==> src/rtl/simd_fetch_sequencer.sv <==
// Fetch sequencer: runs a program out of instruction BRAM over AXI4-Lite reads and
// hands each word to the SIMD core, bracketed by the START/STOP GPIO handshake.
module simd_fetch_sequencer #(
  parameter int unsigned       ADDR_W    = 32,
  parameter int unsigned       DATA_W    = 32,
  parameter int unsigned       N_INSTR   = 512,
  parameter logic [ADDR_W-1:0] BASE_ADDR = '0,
  parameter logic [3:0]        HALT_OP   = 4'hF
) (
  input  logic                      CLK,
  input  logic                      RSTN,
  input  logic                      START_SIGNAL,
  output logic                      STOP_SIGNAL,
  output logic [ADDR_W-1:0]         ARADDR,
  output logic                      ARVALID,
  input  logic                      ARREADY,
  input  logic [DATA_W-1:0]         RDATA,
  input  logic [1:0]                RRESP,
  input  logic                      RVALID,
  output logic                      RREADY,
  output logic [DATA_W-1:0]         INSTR,
  output logic                      INSTR_VALID,
  input  logic                      INSTR_READY,
  output logic [$clog2(N_INSTR):0]  PC,
  output logic                      ERR
);

  localparam int unsigned PC_W = $clog2(N_INSTR) + 1;
  localparam logic [PC_W-1:0] PC_END = PC_W'(N_INSTR);
  localparam logic [1:0] RESP_OKAY = 2'b00;

  typedef enum logic [2:0] {
    S_IDLE,
    S_ADDR,
    S_DATA,
    S_ISSUE,
    S_DONE
  } state_t;

  state_t state, state_nxt;

  logic              start_q;
  logic              start_arm;
  logic              start_pulse_c;

  logic              stop_nxt;
  logic [ADDR_W-1:0] araddr_nxt;
  logic              arvalid_nxt;
  logic              rready_nxt;
  logic [DATA_W-1:0] instr_nxt;
  logic              instr_valid_nxt;
  logic [PC_W-1:0]   pc_nxt;
  logic              err_nxt;

  logic [PC_W-1:0]   pc_inc;
  logic              halt_hit;
  logic              last_hit;

  // start_arm blocks a level held high across reset release from looking like an edge
  assign start_pulse_c = START_SIGNAL & ~start_q & start_arm;

  assign pc_inc   = (PC == PC_END) ? PC : PC + PC_W'(1);
  assign halt_hit = (INSTR[DATA_W-1 -: 4] == HALT_OP);
  assign last_hit = (pc_inc == PC_END);

  always_ff @(posedge CLK) begin
    if (!RSTN) begin
      start_q   <= 1'b0;
      start_arm <= 1'b0;
    end else begin
      start_q   <= START_SIGNAL;
      start_arm <= start_arm | ~START_SIGNAL;
    end
  end

  // State and registered outputs
  always_ff @(posedge CLK) begin
    if (!RSTN) begin
      state       <= S_IDLE;
      STOP_SIGNAL <= 1'b0;
      ARADDR      <= BASE_ADDR;
      ARVALID     <= 1'b0;
      RREADY      <= 1'b0;
      INSTR       <= '0;
      INSTR_VALID <= 1'b0;
      PC          <= '0;
      ERR         <= 1'b0;
    end else begin
      state       <= state_nxt;
      STOP_SIGNAL <= stop_nxt;
      ARADDR      <= araddr_nxt;
      ARVALID     <= arvalid_nxt;
      RREADY      <= rready_nxt;
      INSTR       <= instr_nxt;
      INSTR_VALID <= instr_valid_nxt;
      PC          <= pc_nxt;
      ERR         <= err_nxt;
    end
  end

  // Next-state and next-output logic
  always_comb begin
    state_nxt       = state;
    stop_nxt        = STOP_SIGNAL;
    araddr_nxt      = ARADDR;
    arvalid_nxt     = ARVALID;
    rready_nxt      = RREADY;
    instr_nxt       = INSTR;
    instr_valid_nxt = INSTR_VALID;
    pc_nxt          = PC;
    err_nxt         = ERR;

    case (state)
      S_IDLE: begin
        if (start_pulse_c) begin
          state_nxt   = S_ADDR;
          pc_nxt      = '0;
          err_nxt     = 1'b0;
          araddr_nxt  = BASE_ADDR;
          arvalid_nxt = 1'b1;
        end
      end

      S_ADDR: begin
        if (ARREADY) begin
          arvalid_nxt = 1'b0;
          rready_nxt  = 1'b1;
          state_nxt   = S_DATA;
        end
      end

      S_DATA: begin
        if (RVALID) begin
          rready_nxt = 1'b0;
          if (RRESP != RESP_OKAY) begin
            err_nxt   = 1'b1;
            stop_nxt  = 1'b1;
            state_nxt = S_DONE;
          end else begin
            instr_nxt       = RDATA;
            instr_valid_nxt = 1'b1;
            state_nxt       = S_ISSUE;
          end
        end
      end

      S_ISSUE: begin
        // HALT is still handed to the core; the run ends once it is accepted
        if (INSTR_READY) begin
          instr_valid_nxt = 1'b0;
          pc_nxt          = pc_inc;
          if (halt_hit || last_hit) begin
            stop_nxt  = 1'b1;
            state_nxt = S_DONE;
          end else begin
            araddr_nxt  = BASE_ADDR + ADDR_W'({pc_inc, 2'b00});
            arvalid_nxt = 1'b1;
            state_nxt   = S_ADDR;
          end
        end
      end

      S_DONE: begin
        if (!START_SIGNAL) begin
          stop_nxt  = 1'b0;
          state_nxt = S_IDLE;
        end
      end

      default: begin
        state_nxt       = S_IDLE;
        stop_nxt        = 1'b0;
        arvalid_nxt     = 1'b0;
        rready_nxt      = 1'b0;
        instr_valid_nxt = 1'b0;
      end
    endcase
  end

endmodule
==> config.mk <==
export PLATFORM = ihp-sg13g2
export DESIGN_NAME = simd_fetch_sequencer
export DESIGN_NICKNAME = d
export VERILOG_FILES = /design/src/rtl/simd_fetch_sequencer.sv
export SDC_FILE = /design/constraint.sdc
export NUM_CORES = 1
export LEC_CHECK = 0
export BUFFER_PORTS_ARGS = -buffer_cell sg13g2_buf_4
export CAP_MARGIN = 5
export CORE_ASPECT_RATIO = 1.1
export CORE_MARGIN = 22
export CORE_UTILIZATION = 56
export CTS_CLUSTER_SIZE = 8
export DETAILED_ROUTE_END_ITERATION = 10
export MAX_ROUTING_LAYER = Metal4
export PLACE_DENSITY = 0.95
export SLEW_MARGIN = 0
export SYNTH_ARGS = -nofsm -noshare
export SYNTH_HDL_FRONTEND = slang
export SYNTH_SLANG_ARGS = --single-unit
==> constraint.sdc <==
create_clock -name CLK -period 2.05 [get_ports CLK]
set_clock_uncertainty 0.2 [all_clocks]
set_input_delay 0.205 -clock CLK [delete_from_list [all_inputs] [get_ports CLK]]
set_output_delay 0.205 -clock CLK [all_outputs]
set_load 0.1 [all_outputs]
==> ihp-sg13g2_excerpts/config.mk <==
# From ihp-sg13g2/config.mk (excerpt)
# A value set with ?= is a default, which the design's own settings replace.
export DONT_USE_CELLS += \
sg13g2_lgcp_1 \
sg13g2_sighold \
sg13g2_slgcp_1 \
sg13g2_dfrbp_2
export CORE_MARGIN ?= 17.5
export PLACE_DENSITY ?= 0.65
export MIN_ROUTING_LAYER    ?= Metal2
export MAX_ROUTING_LAYER    ?= Metal5
==> ihp-sg13g2_excerpts/tech.lef <==
# From ihp-sg13g2/lef/sg13g2_tech.lef (excerpt)
LAYER Metal1
  TYPE ROUTING ;
  DIRECTION HORIZONTAL ;
  PITCH 0.42 ;
  WIDTH 0.16 ;
END Metal1
LAYER Metal2
  TYPE ROUTING ;
  DIRECTION VERTICAL ;
  PITCH 0.48 ;
  WIDTH 0.20 ;
END Metal2
LAYER Metal3
  TYPE ROUTING ;
  DIRECTION HORIZONTAL ;
  PITCH 0.42 ;
  WIDTH 0.20 ;
END Metal3
LAYER Metal4
  TYPE ROUTING ;
  DIRECTION VERTICAL ;
  PITCH 0.48 ;
  WIDTH 0.20 ;
END Metal4
LAYER Metal5
  TYPE ROUTING ;
  DIRECTION HORIZONTAL ;
  PITCH 0.42 ;
  WIDTH 0.20 ;
END Metal5
# From ihp-sg13g2/lef/sg13g2_stdcell.lef (excerpt)
SITE CoreSite
  CLASS CORE ;
  SIZE 0.48 BY 3.78 ;
END CoreSite
==> ihp-sg13g2_excerpts/setRC.tcl <==
# From ihp-sg13g2/setRC.tcl (excerpt)
# kohm/um and pF/um, for estimates until the routed wires are extracted.
set_layer_rc -layer Metal2 -resistance 2.53519E-03 -capacitance 1.69121E-04
set_layer_rc -layer Metal3 -resistance 1.54329E-03 -capacitance 1.82832E-04
set_layer_rc -layer Metal4 -resistance 6.31424E-04 -capacitance 1.66454E-04
set_layer_rc -layer Metal5 -resistance 6.84051E-04 -capacitance 8.57431E-05
set_wire_rc -signal -resistance 2.07259E-03 -capacitance 1.73072E-04
set_wire_rc -clock -resistance 2.48603E-03 -capacitance 1.44812E-04
==> ihp-sg13g2_excerpts/cells.lib <==
/* Parts of the Liberty data used for synthesis and timing (excerpt, values as in the source). It
   holds, for a selection of cell families, the type with the most total area after synthesis of run
   1. Some cells of the worst setup path after synthesis of run 1 are included. Delay tables are
   given for some arcs of that path. Where several tables fit an arc's edges, the slowest sets its
   delay; tables that set no delay on this path are left out. Everything else is left out. */
/* ihp-sg13g2/lib/sg13g2_stdcell_typ_1p20V_25C.lib */
library (sg13g2_stdcell_typ_1p20V_25C) {
  delay_model : table_lookup;
  capacitive_load_unit (1,pf);
  leakage_power_unit : "1pW";
  time_unit : "1ns";
  voltage_unit : "1V";
  nom_temperature : 25;
  nom_voltage : 1.2;
  operating_conditions (sg13g2_stdcell_typ_1p20V_25C) {
    process : 1;
    temperature : 25;
    voltage : 1.2;
  }
  lu_table_template (TIMING_DELAY_7x7ds1) {
    variable_1 : input_net_transition;
    variable_2 : total_output_net_capacitance;
  }
  cell (sg13g2_and2_1) {
    area : 9.072;
    cell_leakage_power : 137.61;
    pin (X) {
      direction : "output";
      function : "(A*B)";
    }
    pin (A) {
      direction : "input";
      capacitance : 0.00254256;
    }
    pin (B) {
      direction : "input";
      capacitance : 0.00253612;
    }
  }
  cell (sg13g2_buf_8) {
    area : 23.5872;
    pin (X) {
      direction : "output";
      function : "A";
      timing () {
        related_pin : "A";
        timing_sense : positive_unate;
        timing_type : combinational;
        cell_fall (TIMING_DELAY_7x7ds1) {
          index_1 ("0.0186, 0.0966, 0.174, 0.3294, 0.6408, 1.263, 2.5074");
          index_2 ("0.001, 0.1872, 0.312, 0.5184, 0.864, 1.44, 2.4");
          values ( \
            "0.0630408, 0.128584, 0.164302, 0.222447, 0.319423, 0.480942, 0.749679", \
            "0.100198, 0.166951, 0.202729, 0.260967, 0.357986, 0.519298, 0.787991", \
            "0.124937, 0.193854, 0.229647, 0.287936, 0.384826, 0.546217, 0.814808", \
            "0.160674, 0.234479, 0.270332, 0.328381, 0.425315, 0.58644, 0.855168", \
            "0.209615, 0.292884, 0.329405, 0.386781, 0.483137, 0.643491, 0.912004", \
            "0.270826, 0.368124, 0.405768, 0.465241, 0.5607, 0.720198, 0.98756", \
            "0.347584, 0.465706, 0.509064, 0.569767, 0.666411, 0.82741, 1.09411" \
          );
        }
      }
    }
    pin (A) {
      direction : "input";
      capacitance : 0.00856578;
    }
  }
  cell (sg13g2_dfrbpq_1) {
    area : 48.9888;
    cell_leakage_power : 510.516;
    pin (Q) {
      direction : "output";
      function : "IQ";
    }
    pin (CLK) {
      direction : "input";
      capacitance : 0.00276968;
    }
    pin (D) {
      direction : "input";
      capacitance : 0.00141962;
    }
    pin (RESET_B) {
      direction : "input";
      capacitance : 0.00508666;
    }
    ff (IQ,IQN) {
      clear : "RESET_B'";
      clocked_on : "CLK";
      next_state : "D";
    }
  }
  cell (sg13g2_mux2_1) {
    area : 18.144;
    cell_leakage_power : 246.339;
    pin (X) {
      direction : "output";
      function : "(!S*A0)+(S*A1)";
      timing () {
        related_pin : "S";
        timing_sense : negative_unate;
        timing_type : combinational;
        when : "(A0 * !A1)";
        cell_rise (TIMING_DELAY_7x7ds1) {
          index_1 ("0.0186, 0.0966, 0.174, 0.3294, 0.6408, 1.263, 2.5074");
          index_2 ("0.001, 0.0234, 0.039, 0.0648, 0.108, 0.18, 0.3");
          values ( \
            "0.115562, 0.184804, 0.228487, 0.300162, 0.420002, 0.619189, 0.950864", \
            "0.148863, 0.218209, 0.261906, 0.333675, 0.453421, 0.652689, 0.984593", \
            "0.169573, 0.238893, 0.282511, 0.354227, 0.473924, 0.673092, 1.00505", \
            "0.198968, 0.268352, 0.312032, 0.383808, 0.503451, 0.702602, 1.03451", \
            "0.239616, 0.309238, 0.352924, 0.424786, 0.544443, 0.743686, 1.07545", \
            "0.291374, 0.361519, 0.405289, 0.477068, 0.596893, 0.796155, 1.12786", \
            "0.354329, 0.426147, 0.46997, 0.541779, 0.661602, 0.861093, 1.19323" \
          );
        }
      }
    }
    pin (A0) {
      direction : "input";
      capacitance : 0.00278055;
    }
    pin (A1) {
      direction : "input";
      capacitance : 0.00288461;
    }
    pin (S) {
      direction : "input";
      capacitance : 0.00505031;
    }
  }
  cell (sg13g2_nand4_1) {
    area : 10.8864;
    pin (Y) {
      direction : "output";
      function : "!(A*B*C*D)";
      timing () {
        related_pin : "C";
        timing_sense : negative_unate;
        timing_type : combinational;
        cell_fall (TIMING_DELAY_7x7ds1) {
          index_1 ("0.0186, 0.0966, 0.174, 0.3294, 0.6408, 1.263, 2.5074");
          index_2 ("0.001, 0.0234, 0.039, 0.0648, 0.108, 0.18, 0.3");
          values ( \
            "0.0791897, 0.257114, 0.379621, 0.581898, 0.920276, 1.48483, 2.42468", \
            "0.10484, 0.287102, 0.410026, 0.612881, 0.951772, 1.51633, 2.45636", \
            "0.122763, 0.31317, 0.436788, 0.639716, 0.978718, 1.5433, 2.48382", \
            "0.149237, 0.359991, 0.487556, 0.692292, 1.03187, 1.59691, 2.53813", \
            "0.184844, 0.43981, 0.57861, 0.793643, 1.13878, 1.70466, 2.64554", \
            "0.231357, 0.56474, 0.728882, 0.968928, 1.3381, 1.91894, 2.86522", \
            "0.305536, 0.750595, 0.96008, 1.24848, 1.67121, 2.30329, 3.28792" \
          );
        }
      }
    }
    pin (A) {
      direction : "input";
      capacitance : 0.00287103;
    }
    pin (B) {
      direction : "input";
      capacitance : 0.00301034;
    }
    pin (C) {
      direction : "input";
      capacitance : 0.00302907;
    }
    pin (D) {
      direction : "input";
      capacitance : 0.00299934;
    }
  }
}
Cells and area after synthesis of run 1, for the excerpt's cell types
- instances and area (library cell ; count ; total area (sq um)):
    dfrbpq_1 ; 62 ; 3037.3
    mux2_1 ; 42 ; 762.0
    and2_1 ; 52 ; 471.7
    buf_8 ; 3 ; 70.8
    nand4_1 ; 4 ; 43.5
    types not in the excerpt (28) ; 182 ; 1690.9
    all cells ; 345 ; 6076.3

Worst setup path after synthesis of run 1, arc by arc
Ideal clock, no wire load.
- kind: reg-to-reg
- clock arrival at the launching flip-flop: 0.0000 ns
- arcs (library cell ; arc ; transitions ; input transition (ns) ; load (pF) ; arc delay (ns) ; output arrival (ns)):
    dfrbpq_1 ; CLK to Q ; rise to rise ; 0.0000 ; 0.1087 ; 0.4492 ; 0.4492
    buf_8 ; A to X ; rise to rise ; 0.4451 ; 0.0292 ; 0.1848 ; 0.6340
    and3_1 ; A to X ; rise to rise ; 0.0463 ; 0.0039 ; 0.1108 ; 0.7448
    buf_4 ; A to X ; rise to rise ; 0.0468 ; 0.0324 ; 0.1117 ; 0.8566
    nand4_1 ; C to Y ; rise to fall ; 0.0498 ; 0.0059 ; 0.1288 ; 0.9854
    nand3b_1 ; B to Y ; fall to rise ; 0.1720 ; 0.0035 ; 0.0830 ; 1.0684
    o21ai_1 ; A2 to Y ; rise to fall ; 0.0625 ; 0.0084 ; 0.0859 ; 1.1543
    buf_8 ; A to X ; fall to fall ; 0.0729 ; 0.0500 ; 0.1064 ; 1.2607
    mux2_1 ; S to X ; fall to rise ; 0.0357 ; 0.0014 ; 0.1241 ; 1.3848
- arrival: 1.3848 ns
- required time: 1.7314 ns
- path slack: 0.3467 ns

==> results of run 1 <==
## layer usage
layer,up-vias,GRT usage [%]
Metal1,1543,-
Metal2,1421,28.1
Metal5,-,-
Metal4,0,0.629
Metal3,137,13.1
## logic make-up (layout without fill, tap and decap cells)
logic type | count (synthesis) | after routing
XOR/XNOR | 8 | 8
AND/OR/NAND/NOR | 134 | 134
AO/OA/AOI/OAI | 46 | 46
flip-flops | 62 | 62
buffers and inverters | 51 | 185
other | 2 | 84
multiplexers | 42 | 42
## critical path, stage by stage, from the launching register on
cell and delay [ps]:
dfrbpq_1 250, buf_1 180, nor2_2 120, and3_2 190, nand2_2 130, buf_1 220
mux2_1 200, and2_1 100
## sequential cells by signal, indices dropped and copies added, names as in the netlist
signal,count
start_arm,1
INSTR,32
STOP_SIGNAL,1
ARADDR,10
INSTR_VALID,1
PC,10
ERR,1
start_q,1
RREADY,1
state,3
ARVALID,1
## power by group
group	internal (W)	switching [W]	total, W
Clock	0.000590	0.000344	0.000934
Combinational	0.000282	0.000523	0.000806
Sequential	0.00174	0.0000371	0.00177
## layout make-up
class	instances	area (µm²)	share of cell area [%]
clock buffers	17	392	4.43
clock inverters	2	10.9	0.123
inverters	8	43.5	0.492
multi-input cells	230	2590	29.2
flip-flops and latches	62	3040	34.3
tie cells	84	610	6.89
repair buffers	158	2170	24.5
## final timing paths
kind | startpoint | to | slack, ps
max | state[2] | INSTR[8] | 340
min | state[0] | ARVALID | 90
max reg2reg | state[2] | INSTR[8] | 340
min reg2reg | state[0] | ARVALID | 90
## stage by stage
step	hold WS [ps]	instance area [µm²]	setup slack (ps)
3_5_place_dp	93.9	7860	390
6_report	91.0	8850	337
2_1_floorplan	73.6	6670	347
5_1_grt	87.8	8850	226
4_1_cts	69.6	8850	367
3_3_place_gp	84.5	7860	472
## placed cells by master, fill, tap and decap left out, types with 16 or more instances in the layout
cell type	n
tielo	22
mux2_1	42
dlygate4sd3_1	36
buf_8	16
nor2_1	22
buf_4	97
dfrbpq_1	62
o21ai_1	20
and2_1	52
buf_1	24
tiehi	62
## what timing repair did
action | 4_1_cts | 5_1_grt
endpoints found under the setup margin | 0 | 0
hold buffers | 36 | 0
hold endpoints to repair | 46 | 0
==> qor.log, run 1 <==
INFO  status         status=finished, violations left
INFO  status         violations=max-fanout violations
INFO  global_routing first_global_vias=3,101
INFO  clock_network  post-cts-setup-buffers=0
INFO  synth          post_synth_xor_area_fraction=1.91%
INFO  synth          syn_area_per_cell=17.6µm²
INFO  detailed_routing totalWireLength=15,700µm
INFO  clock_network  cts.htree.levels=4
INFO  die            io_pins=119
INFO  timing         maxSlewViolCount=0
INFO  detailed_routing metal3RoutedLength=6030µm
INFO  layout         antenna_cells=0
INFO  global_routing global_route.usage.total=13.9%
INFO  synth          ys.warnings.count=1
INFO  timing         tightestPinTransition=349ps
INFO  critical_path  critical_path_class=reg -> reg
INFO  detailed_routing dr_wl_metal4=887µm
INFO  power          irDropWorstVdd=3.50mV
INFO  detailed_routing route.detailed.drc=0
INFO  synth          synth_largest_area_cell=dfrbpq_1
INFO  critical_path  reg2reg_depth=7
INFO  global_routing grt-ovfl-total=0
INFO  synth          synth.distinct_cells=33
INFO  power          p_leak=190nW
INFO  synth          ys_ff_latch=62
INFO  die            rows=28
INFO  job            max_cap_violations=0
INFO  timing         fanout_violations=1
INFO  clock_network  clock_tree.buffer_depth=2
INFO  synth          netlist_top_cells_count=dfrbpq_1, and2_1, mux2_1, buf_1, nor2_1
INFO  layout         post_route_cells_drive_above_1_share=21.2%
INFO  synth          post_synth_mux_area_share=12.5%
INFO  clock_network  cts.sink_count=62
INFO  synth          mappedNetlistArea=0.00608mm²
INFO  layout         final_cells=561
INFO  clock_network  worstSkewPairLatency=330ps
INFO  critical_path  capturing_element_type_of_the_critical_path=register
INFO  detailed_routing total_via_count_in_the_routed_design=3,101
INFO  hold_path      min_delay_path_depth=2
INFO  synth          yosys.cell_count.top_type=dfrbpq_1
INFO  power          power.density=397mW/mm²
INFO  synth          synthSimpleGateAreaFrac=20.6%
INFO  synth          synth_top_area_share=50.0%
INFO  die            die_width=143µm
INFO  layout         final.fill_count=334
INFO  detailed_routing detail_route.vias_per_cell=5.53
INFO  clock_network  total_cts_buffers=17
INFO  layout         syn2layout_area_growth=45.7%
INFO  clock_network  clockRootBuffer=buf_4
INFO  detailed_routing dr.max_layer_used=Metal4
INFO  timing         min_period=1710ps
INFO  power          total_power=0.00351W
INFO  detailed_routing initialDrtViolationCount=312
INFO  die            taps=0
INFO  clock_network  ctsResizeCount=0
INFO  synth          syn-instance-count=345
INFO  critical_path  worstPathRequired=2060ps
INFO  timing         slew_headroom=86.1%
INFO  placed_design  place_inst=506
INFO  die            die_h=153µm
INFO  synth          synth.yosys.seq_area_share=50.0%
INFO  detailed_routing drt_first_pass_iters=4
INFO  die            start_util=58.1%
INFO  global_routing grt_max_degree=17
INFO  timing         setup-violations-final=0
INFO  detailed_routing route.detailed.wl_per_inst=28.0µm
INFO  timing         min_period_over_period=83.6%
INFO  critical_path  element_type_at_the_critical_path_start=register
INFO  placed_design  dp_hpwl=10,900µm
INFO  detailed_routing wl_metal2=8800µm
INFO  global_routing global_route_wire_length_before_repair=23,300µm
INFO  layout         finish.utilization=84.6%
INFO  placed_design  port_buffers=96
INFO  die            design.core.area=0.0105mm²
INFO  synth          synth-main-ff-cell=dfrbpq_1
INFO  synth          combinational_family_with_the_most_area_after_synthesis=simple AND/OR/NAND/NOR gates
INFO  synth          synth.top_cells.by_area=dfrbpq_1, mux2_1, and2_1
INFO  timing         max_freq=584MHz
INFO  timing         fin_tns_setup=0ps
INFO  layout         nNetsFinal=601
INFO  critical_path  crit_path_max_fanout=8
INFO  detailed_routing drt.antenna.violating_nets=0
INFO  timing         final-hold-violation-count=0
INFO  die            total_die_area=0.0220mm²
INFO  timing         unrepaired_setup_endpoints_after_global_routing=no
INFO  clock_network  tritoncts=done
INFO  synth          synth_compound_gate_area_share=7.55%
INFO  hold_path      hold_path_class=reg -> reg
INFO  global_routing antenna_found_initial=0
INFO  placed_design  final_weighted_congestion_of_routability_driven_global_placement=0.736
INFO  critical_path  worst-endpoint-arrival=1730ps
INFO  clock_network  worst_setup_hold_path_clk_slew=30ps
No activity file was read; power rests on OpenSTA's default activity.
==> inputs of run 2 (changes only) <==
--- a/config.mk
+++ b/config.mk
@@ -5,15 +5,16 @@
 export SDC_FILE = /design/constraint.sdc
 export NUM_CORES = 1
 export LEC_CHECK = 0
+export ABC_AREA = 1
 export BUFFER_PORTS_ARGS = -buffer_cell sg13g2_buf_4
 export CAP_MARGIN = 5
 export CORE_ASPECT_RATIO = 1.1
 export CORE_MARGIN = 22
-export CORE_UTILIZATION = 56
+export CORE_UTILIZATION = 51
 export CTS_CLUSTER_SIZE = 8
 export DETAILED_ROUTE_END_ITERATION = 10
 export MAX_ROUTING_LAYER = Metal4
-export PLACE_DENSITY = 0.95
+export PLACE_DENSITY = 0.91
 export SLEW_MARGIN = 0
 export SYNTH_ARGS = -nofsm -noshare
 export SYNTH_HDL_FRONTEND = slang
==> constraint.sdc (replaced) <==
create_clock -name CLK -period 1.6 [get_ports CLK]
set_clock_uncertainty 0.2 [all_clocks]
set_input_delay 0.16 -clock CLK [delete_from_list [all_inputs] [get_ports CLK]]
set_output_delay 0.16 -clock CLK [all_outputs]
set_load 0.1 [all_outputs]
==> run 2 against run 1 <==
- the flow finishes with violations (max-fanout violations, negative setup slack)
- sequential power rose by 41%
- fmax fell by 1.8%
- synthesized cell count is 17% higher
- critical endpoint is now ARADDR[9]
- highest routed layer unchanged
==> qor.log, run 2 <==
INFO  synth          post_synth_xor_area_fraction=1.00%
INFO  critical_path  critical-path-max-stage-delay=200ps
INFO  detailed_routing wl_metal2=9460µm
INFO  synth          post_synth_mux_area_share=0%
INFO  synth          syn_area_per_cell=14.4µm²
INFO  clock_network  worstSkewPairLatency=330ps
INFO  layout         top_regs=INSTR (32), ARADDR (10), PC (10)
INFO  detailed_routing total_via_count_in_the_routed_design=3,705
INFO  synth          synth-main-ff-cell=dfrbpq_1
INFO  timing         min_period_over_period=109%
INFO  critical_path  r2r_end=ARADDR[9]
INFO  die            die_width=146µm
INFO  layout         final_cell_mix=buf_4, tiehi, inv_1
INFO  power          combinationalPowerShare=35.2%
INFO  synth          ys.warnings.count=1
INFO  synth          syn-instance-count=403
INFO  hold_path      hold_path_class=in -> reg
INFO  timing         fin_tns_setup=-1710ps
INFO  power          sw_frac_of_total=32.8%
INFO  timing         max_freq=573MHz
INFO  clock_network  tritoncts=done
INFO  timing         maxSlewViolCount=0
INFO  critical_path  cp_common_cell=nand2_2
INFO  timing         tightestPinTransition=255ps
INFO  critical_path  critPathSlowestCell=dfrbpq_2
INFO  clock_network  clock_tree.buffer_depth=2
INFO  clock_network  cts.htree.levels=4
INFO  power          design_internal_power=0.00396W
INFO  critical_path  timing.reg2reg.setup_slack=-150ps
INFO  layout         syn2layout_area_growth=57.7%
INFO  timing         holdWs=52.5ps
INFO  layout         finish.utilization=82.1%
INFO  die            die_h=156µm
INFO  timing         slew_headroom=89.8%
INFO  synth          synth.yosys.seq_area_share=52.5%
INFO  power          power.density=647mW/mm²
INFO  synth          synth_largest_area_cell=dfrbpq_1
INFO  timing         setup-violations-final=14
INFO  global_routing antenna_found_initial=0
INFO  die            total_die_area=0.0227mm²
INFO  detailed_routing dr_wl_metal4=1680µm
INFO  clock_network  cts.sink_count=62
INFO  global_routing global_route_wire_length_before_repair=26,900µm
INFO  critical_path  element_type_at_the_critical_path_start=register
INFO  detailed_routing drt_first_pass_iters=4
INFO  critical_path  crit_family=simple AND/OR/NAND/NOR gates
INFO  critical_path  crit_path_max_fanout=8
INFO  synth          netlist_top_cells_count=dfrbpq_1, inv_1, a21oi_1, nand2_1, buf_1
INFO  clock_network  total_cts_buffers=17
INFO  synth          synth.top_cells.by_area=dfrbpq_1, a21oi_1, nand2_1
INFO  job            max_cap_violations=0
INFO  die            design.core.area=0.0111mm²
INFO  die            rows=29
INFO  detailed_routing route.detailed.drc=0
INFO  layout         nNetsFinal=693
INFO  synth          yosys.cell_count.top_type=dfrbpq_1
INFO  critical_path  crit_chain=nand2_2, nor3_2, nand4_1, nor2_2, nand3_1, nand2_2, nand3_1, nand2_2, nand2_2, buf_4, nand3_1, nand2_1, nor2b_1
INFO  synth          synthSimpleGateAreaFrac=21.3%
INFO  synth          ys_ff_latch=62
INFO  hold_path      timing.hold.worst.start=INSTR_READY
INFO  critical_path  capturing_element_type_of_the_critical_path=register
INFO  detailed_routing route.detailed.wl_per_inst=26.6µm
INFO  status         violations=max-fanout violations, negative setup slack
INFO  hold_path      min_delay_path_depth=6
INFO  timing         final_critical_path_setup_slack=-146ps
INFO  placed_design  port_buffers=96
INFO  synth          synth_top_area_share=52.5%
INFO  synth          combinational_family_with_the_most_area_after_synthesis=simple AND/OR/NAND/NOR gates
INFO  placed_design  final_weighted_congestion_of_routability_driven_global_placement=0.698
INFO  synth          mappedNetlistArea=0.00578mm²
INFO  status         status=finished, violations left
INFO  detailed_routing metal3RoutedLength=6530µm
INFO  placed_design  place_inst=591
INFO  critical_path  critical_path_class=reg -> reg
INFO  die            start_util=52.1%
INFO  synth          synth_compound_gate_area_share=14.2%
INFO  layout         antenna_cells=0
INFO  die            taps=0
INFO  layout         layout_commonest_cell=buf_4
INFO  power          p_leak=216nW
INFO  power          portion_of_total_power_attributed_to_the_clock_network=22.5%
INFO  detailed_routing totalWireLength=17,700µm
INFO  die            io_pins=119
INFO  critical_path  reg2reg_from=PC[1]
INFO  critical_path  reg2reg_depth=13
INFO  global_routing grt-ovfl-total=0
INFO  critical_path  worst-endpoint-arrival=1750ps
INFO  layout         final_cells=665
INFO  synth          synth.distinct_cells=24
INFO  timing         fanout_violations=1
INFO  global_routing grt_max_degree=17
INFO  detailed_routing detail_route.vias_per_cell=5.57
INFO  detailed_routing drt.antenna.violating_nets=0
INFO  timing         min_period=1750ps
INFO  clock_network  clockRootBuffer=buf_4
INFO  timing         final-hold-violation-count=0
INFO  hold_path      worstHoldEndpoint=state[2]
INFO  power          irDropWorstVdd=7.84mV
INFO  global_routing first_global_vias=3,606
INFO  critical_path  timing.critical_path.buf_inv=1
INFO  global_routing global_route.usage.total=15.2%
INFO  clock_network  worst_setup_hold_path_clk_slew=30ps
INFO  power          sequentialPowerShare=42.3%
INFO  detailed_routing initialDrtViolationCount=256
INFO  layout         max_flop_register=INSTR
INFO  layout         largest_reg_flops=32
INFO  layout         post_route_cells_drive_above_1_share=24.5%
INFO  placed_design  dp_hpwl=11,300µm
INFO  power          total_switching_power=0.00194W
INFO  timing         unrepaired_setup_endpoints_after_global_routing=yes
INFO  critical_path  worstPathRequired=1610ps
## run 2: changes by cell type after synthesis, moves of 5 or more
cell and change:
a21oi_1 +39, or3_1 -5, nand2_1 +40, nor2b_1 +6, nand2b_1 +11, nand3b_1 -5
nand3_1 +13, mux2_1 -42, o21ai_1 +15, and2_1 -52, inv_1 +51
## run 2: power by group through the flow
stage                     logic [W]  clock network [W]  registers (W)
after floorplan            0.000771                  0        0.00309
after global placement      0.00184                  0        0.00250
after detailed placement    0.00188                  0        0.00251
after CTS                   0.00200            0.00132        0.00249
after global routing        0.00220            0.00141        0.00251
final                       0.00208            0.00133        0.00249
## run 2: tightest hold or removal path: cells and delay by family
| kind | cells | cell delay [ps] |
|---|---|---|
| compound gates | 1 | 30 |
| buf+inv | 2 | 120 |
| simple gates | 3 | 240 |
## run 2: area by class of cell
cell class	count	area [µm²]
sequential	62	3050
timing repair buffer	188	2460
multi-input combinational	240	2170
fill	387	1980
tie	84	610
clock buffer	29	479
inverter	60	334
clock inverter	2	10.9
## run 2: repair_timing
action / in CTS / in global routing
setup endpoints to repair: 12 / 57
gates resized for setup: 5 / 18
hold buffers: 37 / 0
endpoints found under the hold margin: 43 / 0
setup buffers: 6 / 3
pin swaps: 2 / 1
## run 2: per-layer routing
metal	track usage (%)	part of all wire [%]
Metal2	30.5	54
Metal3	14.0	37
Metal4	1.46	9.5
Metal5	-	0
## run 2: logic make-up (layout without fill, tap and decap cells)
family / count (synthesis) / in the layout
and+or+nand+nor: 146 / 146
buffers and inverters: 99 / 279
AOI/OAI and AO/OA: 90 / 90
DFF: 62 / 62
xor gates and xnor gates: 4 / 4
other: 2 / 84
## run 2: worst max-delay path by stage
stage | start | endpoint | slack [ps] | depth (start not counted)
floorplan | PC[1] | ARADDR[4] | -150 | 13
global placement | PC[1] | ARADDR[10] | -2 | 13
detailed placement | PC[1] | ARADDR[5] | -110 | 13
CTS | PC[1] | ARADDR[5] | -110 | 13
global route | PC[0] | ARADDR[6] | -250 | 13
finish | PC[1] | ARADDR[9] | -150 | 13
## run 2: through the flow
step,power [W],instance area (µm²),worst slack [ps]
global route,0.00611,9120,-248
floorplan,0.00386,6390,-147
CTS,0.00581,9060,-107
detailed placement,0.00439,7890,-109
global placement,0.00434,7890,-2.01
finish,0.00590,9120,-146
==> inputs of run 3 (changes only) <==
--- a/config.mk
+++ b/config.mk
@@ -14,7 +14,7 @@
 export CTS_CLUSTER_SIZE = 8
 export DETAILED_ROUTE_END_ITERATION = 10
 export MAX_ROUTING_LAYER = Metal4
-export PLACE_DENSITY = 0.91
+export PLACE_DENSITY = 0.78
 export SLEW_MARGIN = 0
 export SYNTH_ARGS = -nofsm -noshare
 export SYNTH_HDL_FRONTEND = slang
==> run 3 against run 2 <==
- the flow still finishes with violations (max-fanout violations, negative setup slack)
- first-iteration DRC count is 7.0% higher
- critical path depth is 1 higher
- sequential share of layout area is 0.13 points lower
- non-clock buffer count is 7 higher
- via count is 7.6% lower
- flip-flop and latch count stayed put
- critical endpoint is now ARADDR[11]
- largest cell class unchanged
==> qor.log, run 3 (synthesis results as in run 2) <==
INFO  layout         antenna_cells=0
INFO  die            die_h=156µm
INFO  timing         tightestPinTransition=215ps
INFO  detailed_routing total_via_count_in_the_routed_design=3,422
INFO  timing         max_freq=573MHz
INFO  detailed_routing totalWireLength=15,800µm
INFO  critical_path  element_type_at_the_critical_path_start=register
INFO  die            design.core.area=0.0111mm²
INFO  timing         final-hold-violation-count=0
INFO  die            io_pins=119
INFO  die            rows=29
INFO  clock_network  cts.htree.levels=4
INFO  detailed_routing drt.antenna.violating_nets=0
INFO  detailed_routing detail_route.vias_per_cell=5.08
INFO  timing         fanout_violations=1
INFO  layout         finish.utilization=82.4%
INFO  critical_path  capturing_element_type_of_the_critical_path=register
INFO  timing         final_critical_path_setup_slack=-145ps
INFO  layout         top_regs=INSTR (32), ARADDR (10), PC (10)
INFO  hold_path      hold_path_class=in -> reg
INFO  layout         syn2layout_area_growth=58.2%
INFO  layout         nNetsFinal=700
INFO  global_routing grt-ovfl-total=0
INFO  placed_design  port_buffers=96
INFO  job            max_cap_violations=0
INFO  timing         min_period=1740ps
INFO  clock_network  cts.sink_count=62
INFO  layout         post_route_cells_drive_above_1_share=23.0%
INFO  timing         slew_headroom=91.4%
INFO  global_routing grt_util_metal3=12.5%
INFO  critical_path  crit_path_max_fanout=4
INFO  detailed_routing drt_first_pass_iters=4
INFO  layout         layout_commonest_cell=buf_4
INFO  clock_network  worst_setup_hold_path_clk_slew=40ps
INFO  global_routing antenna_found_initial=0
INFO  status         status=finished, violations left
INFO  critical_path  critical_path_class=reg -> reg
INFO  timing         setup-violations-final=14
INFO  global_routing first_global_vias=3,457
INFO  global_routing global_route.usage.total=13.7%
INFO  clock_network  total_cts_buffers=17
INFO  critical_path  worstPathRequired=1600ps
INFO  detailed_routing initialDrtViolationCount=274
INFO  global_routing busiest_layer_in_global_routing=Metal2
INFO  clock_network  worstSkewPairLatency=330ps
INFO  power          total_power=0.00580W
INFO  timing         unrepaired_setup_endpoints_after_global_routing=yes
INFO  global_routing grt_use_metal4=0.229%
INFO  die            taps=0
INFO  die            start_util=52.1%
INFO  global_routing grt_max_degree=17
INFO  clock_network  clock_tree.buffer_depth=2
INFO  layout         largest_reg_flops=32
INFO  layout         max_flop_register=INSTR
INFO  power          power.density=633mW/mm²
INFO  detailed_routing route.detailed.wl_per_inst=23.5µm
INFO  global_routing grtUsagemetal2=28.7%
INFO  timing         min_period_over_period=109%
INFO  clock_network  clockRootBuffer=buf_4
INFO  timing         maxSlewViolCount=0
INFO  global_routing global_route_wire_length_before_repair=24,400µm
INFO  power          p_leak=207nW
INFO  placed_design  dp_hpwl=11,000µm
INFO  status         violations=max-fanout violations, negative setup slack
INFO  layout         final_cell_mix=buf_4, tiehi, buf_1
INFO  placed_design  final_weighted_congestion_of_routability_driven_global_placement=0.731
INFO  power          irDropWorstVdd=6.40mV
INFO  die            die_width=146µm
INFO  detailed_routing route.detailed.drc=0
INFO  clock_network  tritoncts=done
INFO  critical_path  worst-endpoint-arrival=1750ps
INFO  die            total_die_area=0.0227mm²
run 3: path summary, 6_finish.rpt:
check | startpoint | to | slack, ps | cells past startpoint
max | PC[1] | ARADDR[11] | -140 | 14
min reg2reg | ARVALID | ARVALID | 90 | 2
min | RRESP[1] | state[0] | 50 | 6
max reg2reg | PC[1] | ARADDR[11] | -140 | 14
run 3: power by group:
group,switching (W),internal [W]
registers,0.0000792,0.00240
logic,0.00131,0.000688
clock network,0.000470,0.000847
run 3: cell type report:
class	instances	area, µm²
clock inverters	2	10.9
clock buffers	30	486
flip-flops and latches	62	3050
repair buffers	195	2510
tie cells	84	610
fillers	418	1950
inverters	60	330
multi-input cells	240	2150
run 3: layer usage:
layer   part of all wire, %  wire length [µm]
Metal2                   58              9180
Metal3                   36              5760
Metal4                  5.4               847
Metal5                    0                 0
run 3: timing repair:
action,4_1_cts,5_1_grt
hold buffers,38,0
gates resized for setup,3,13
endpoints found under the setup margin,13,56
pin swaps,2,2
setup buffers,10,2
cloned,0,0
hold endpoints to repair,44,0
run 3: critical path, stage by stage, from the launching register on:
cell	delay, ps
dfrbpq_2	200
nand2_2	60
nor3_2	90
nand4_1	130
buf_2	130
nor2_2	100
nand3_1	100
nand2_2	60
nand3_1	110
nand2_1	60
nand2_2	90
buf_2	100
nand3_1	40
nand2_1	60
nor2b_1	80
run 3: per-stage QoR:
| stage | std cells | instance area (µm²) | hold slack (ps) | TNS [ps] | setup slack, ps |
|---|---|---|---|---|---|
| floorplan | 485 | 6390 | 38.9 | -1660 | -147 |
| finish | 673 | 9150 | 45.8 | -1520 | -145 |
| global placement | 593 | 7900 | 77.8 | -51.6 | -10.1 |
| detailed placement | 594 | 7910 | 83.4 | -1100 | -120 |
| CTS | 674 | 9120 | 44.4 | -615 | -72.9 |
| global route | 673 | 9150 | 32.2 | -2870 | -239 |
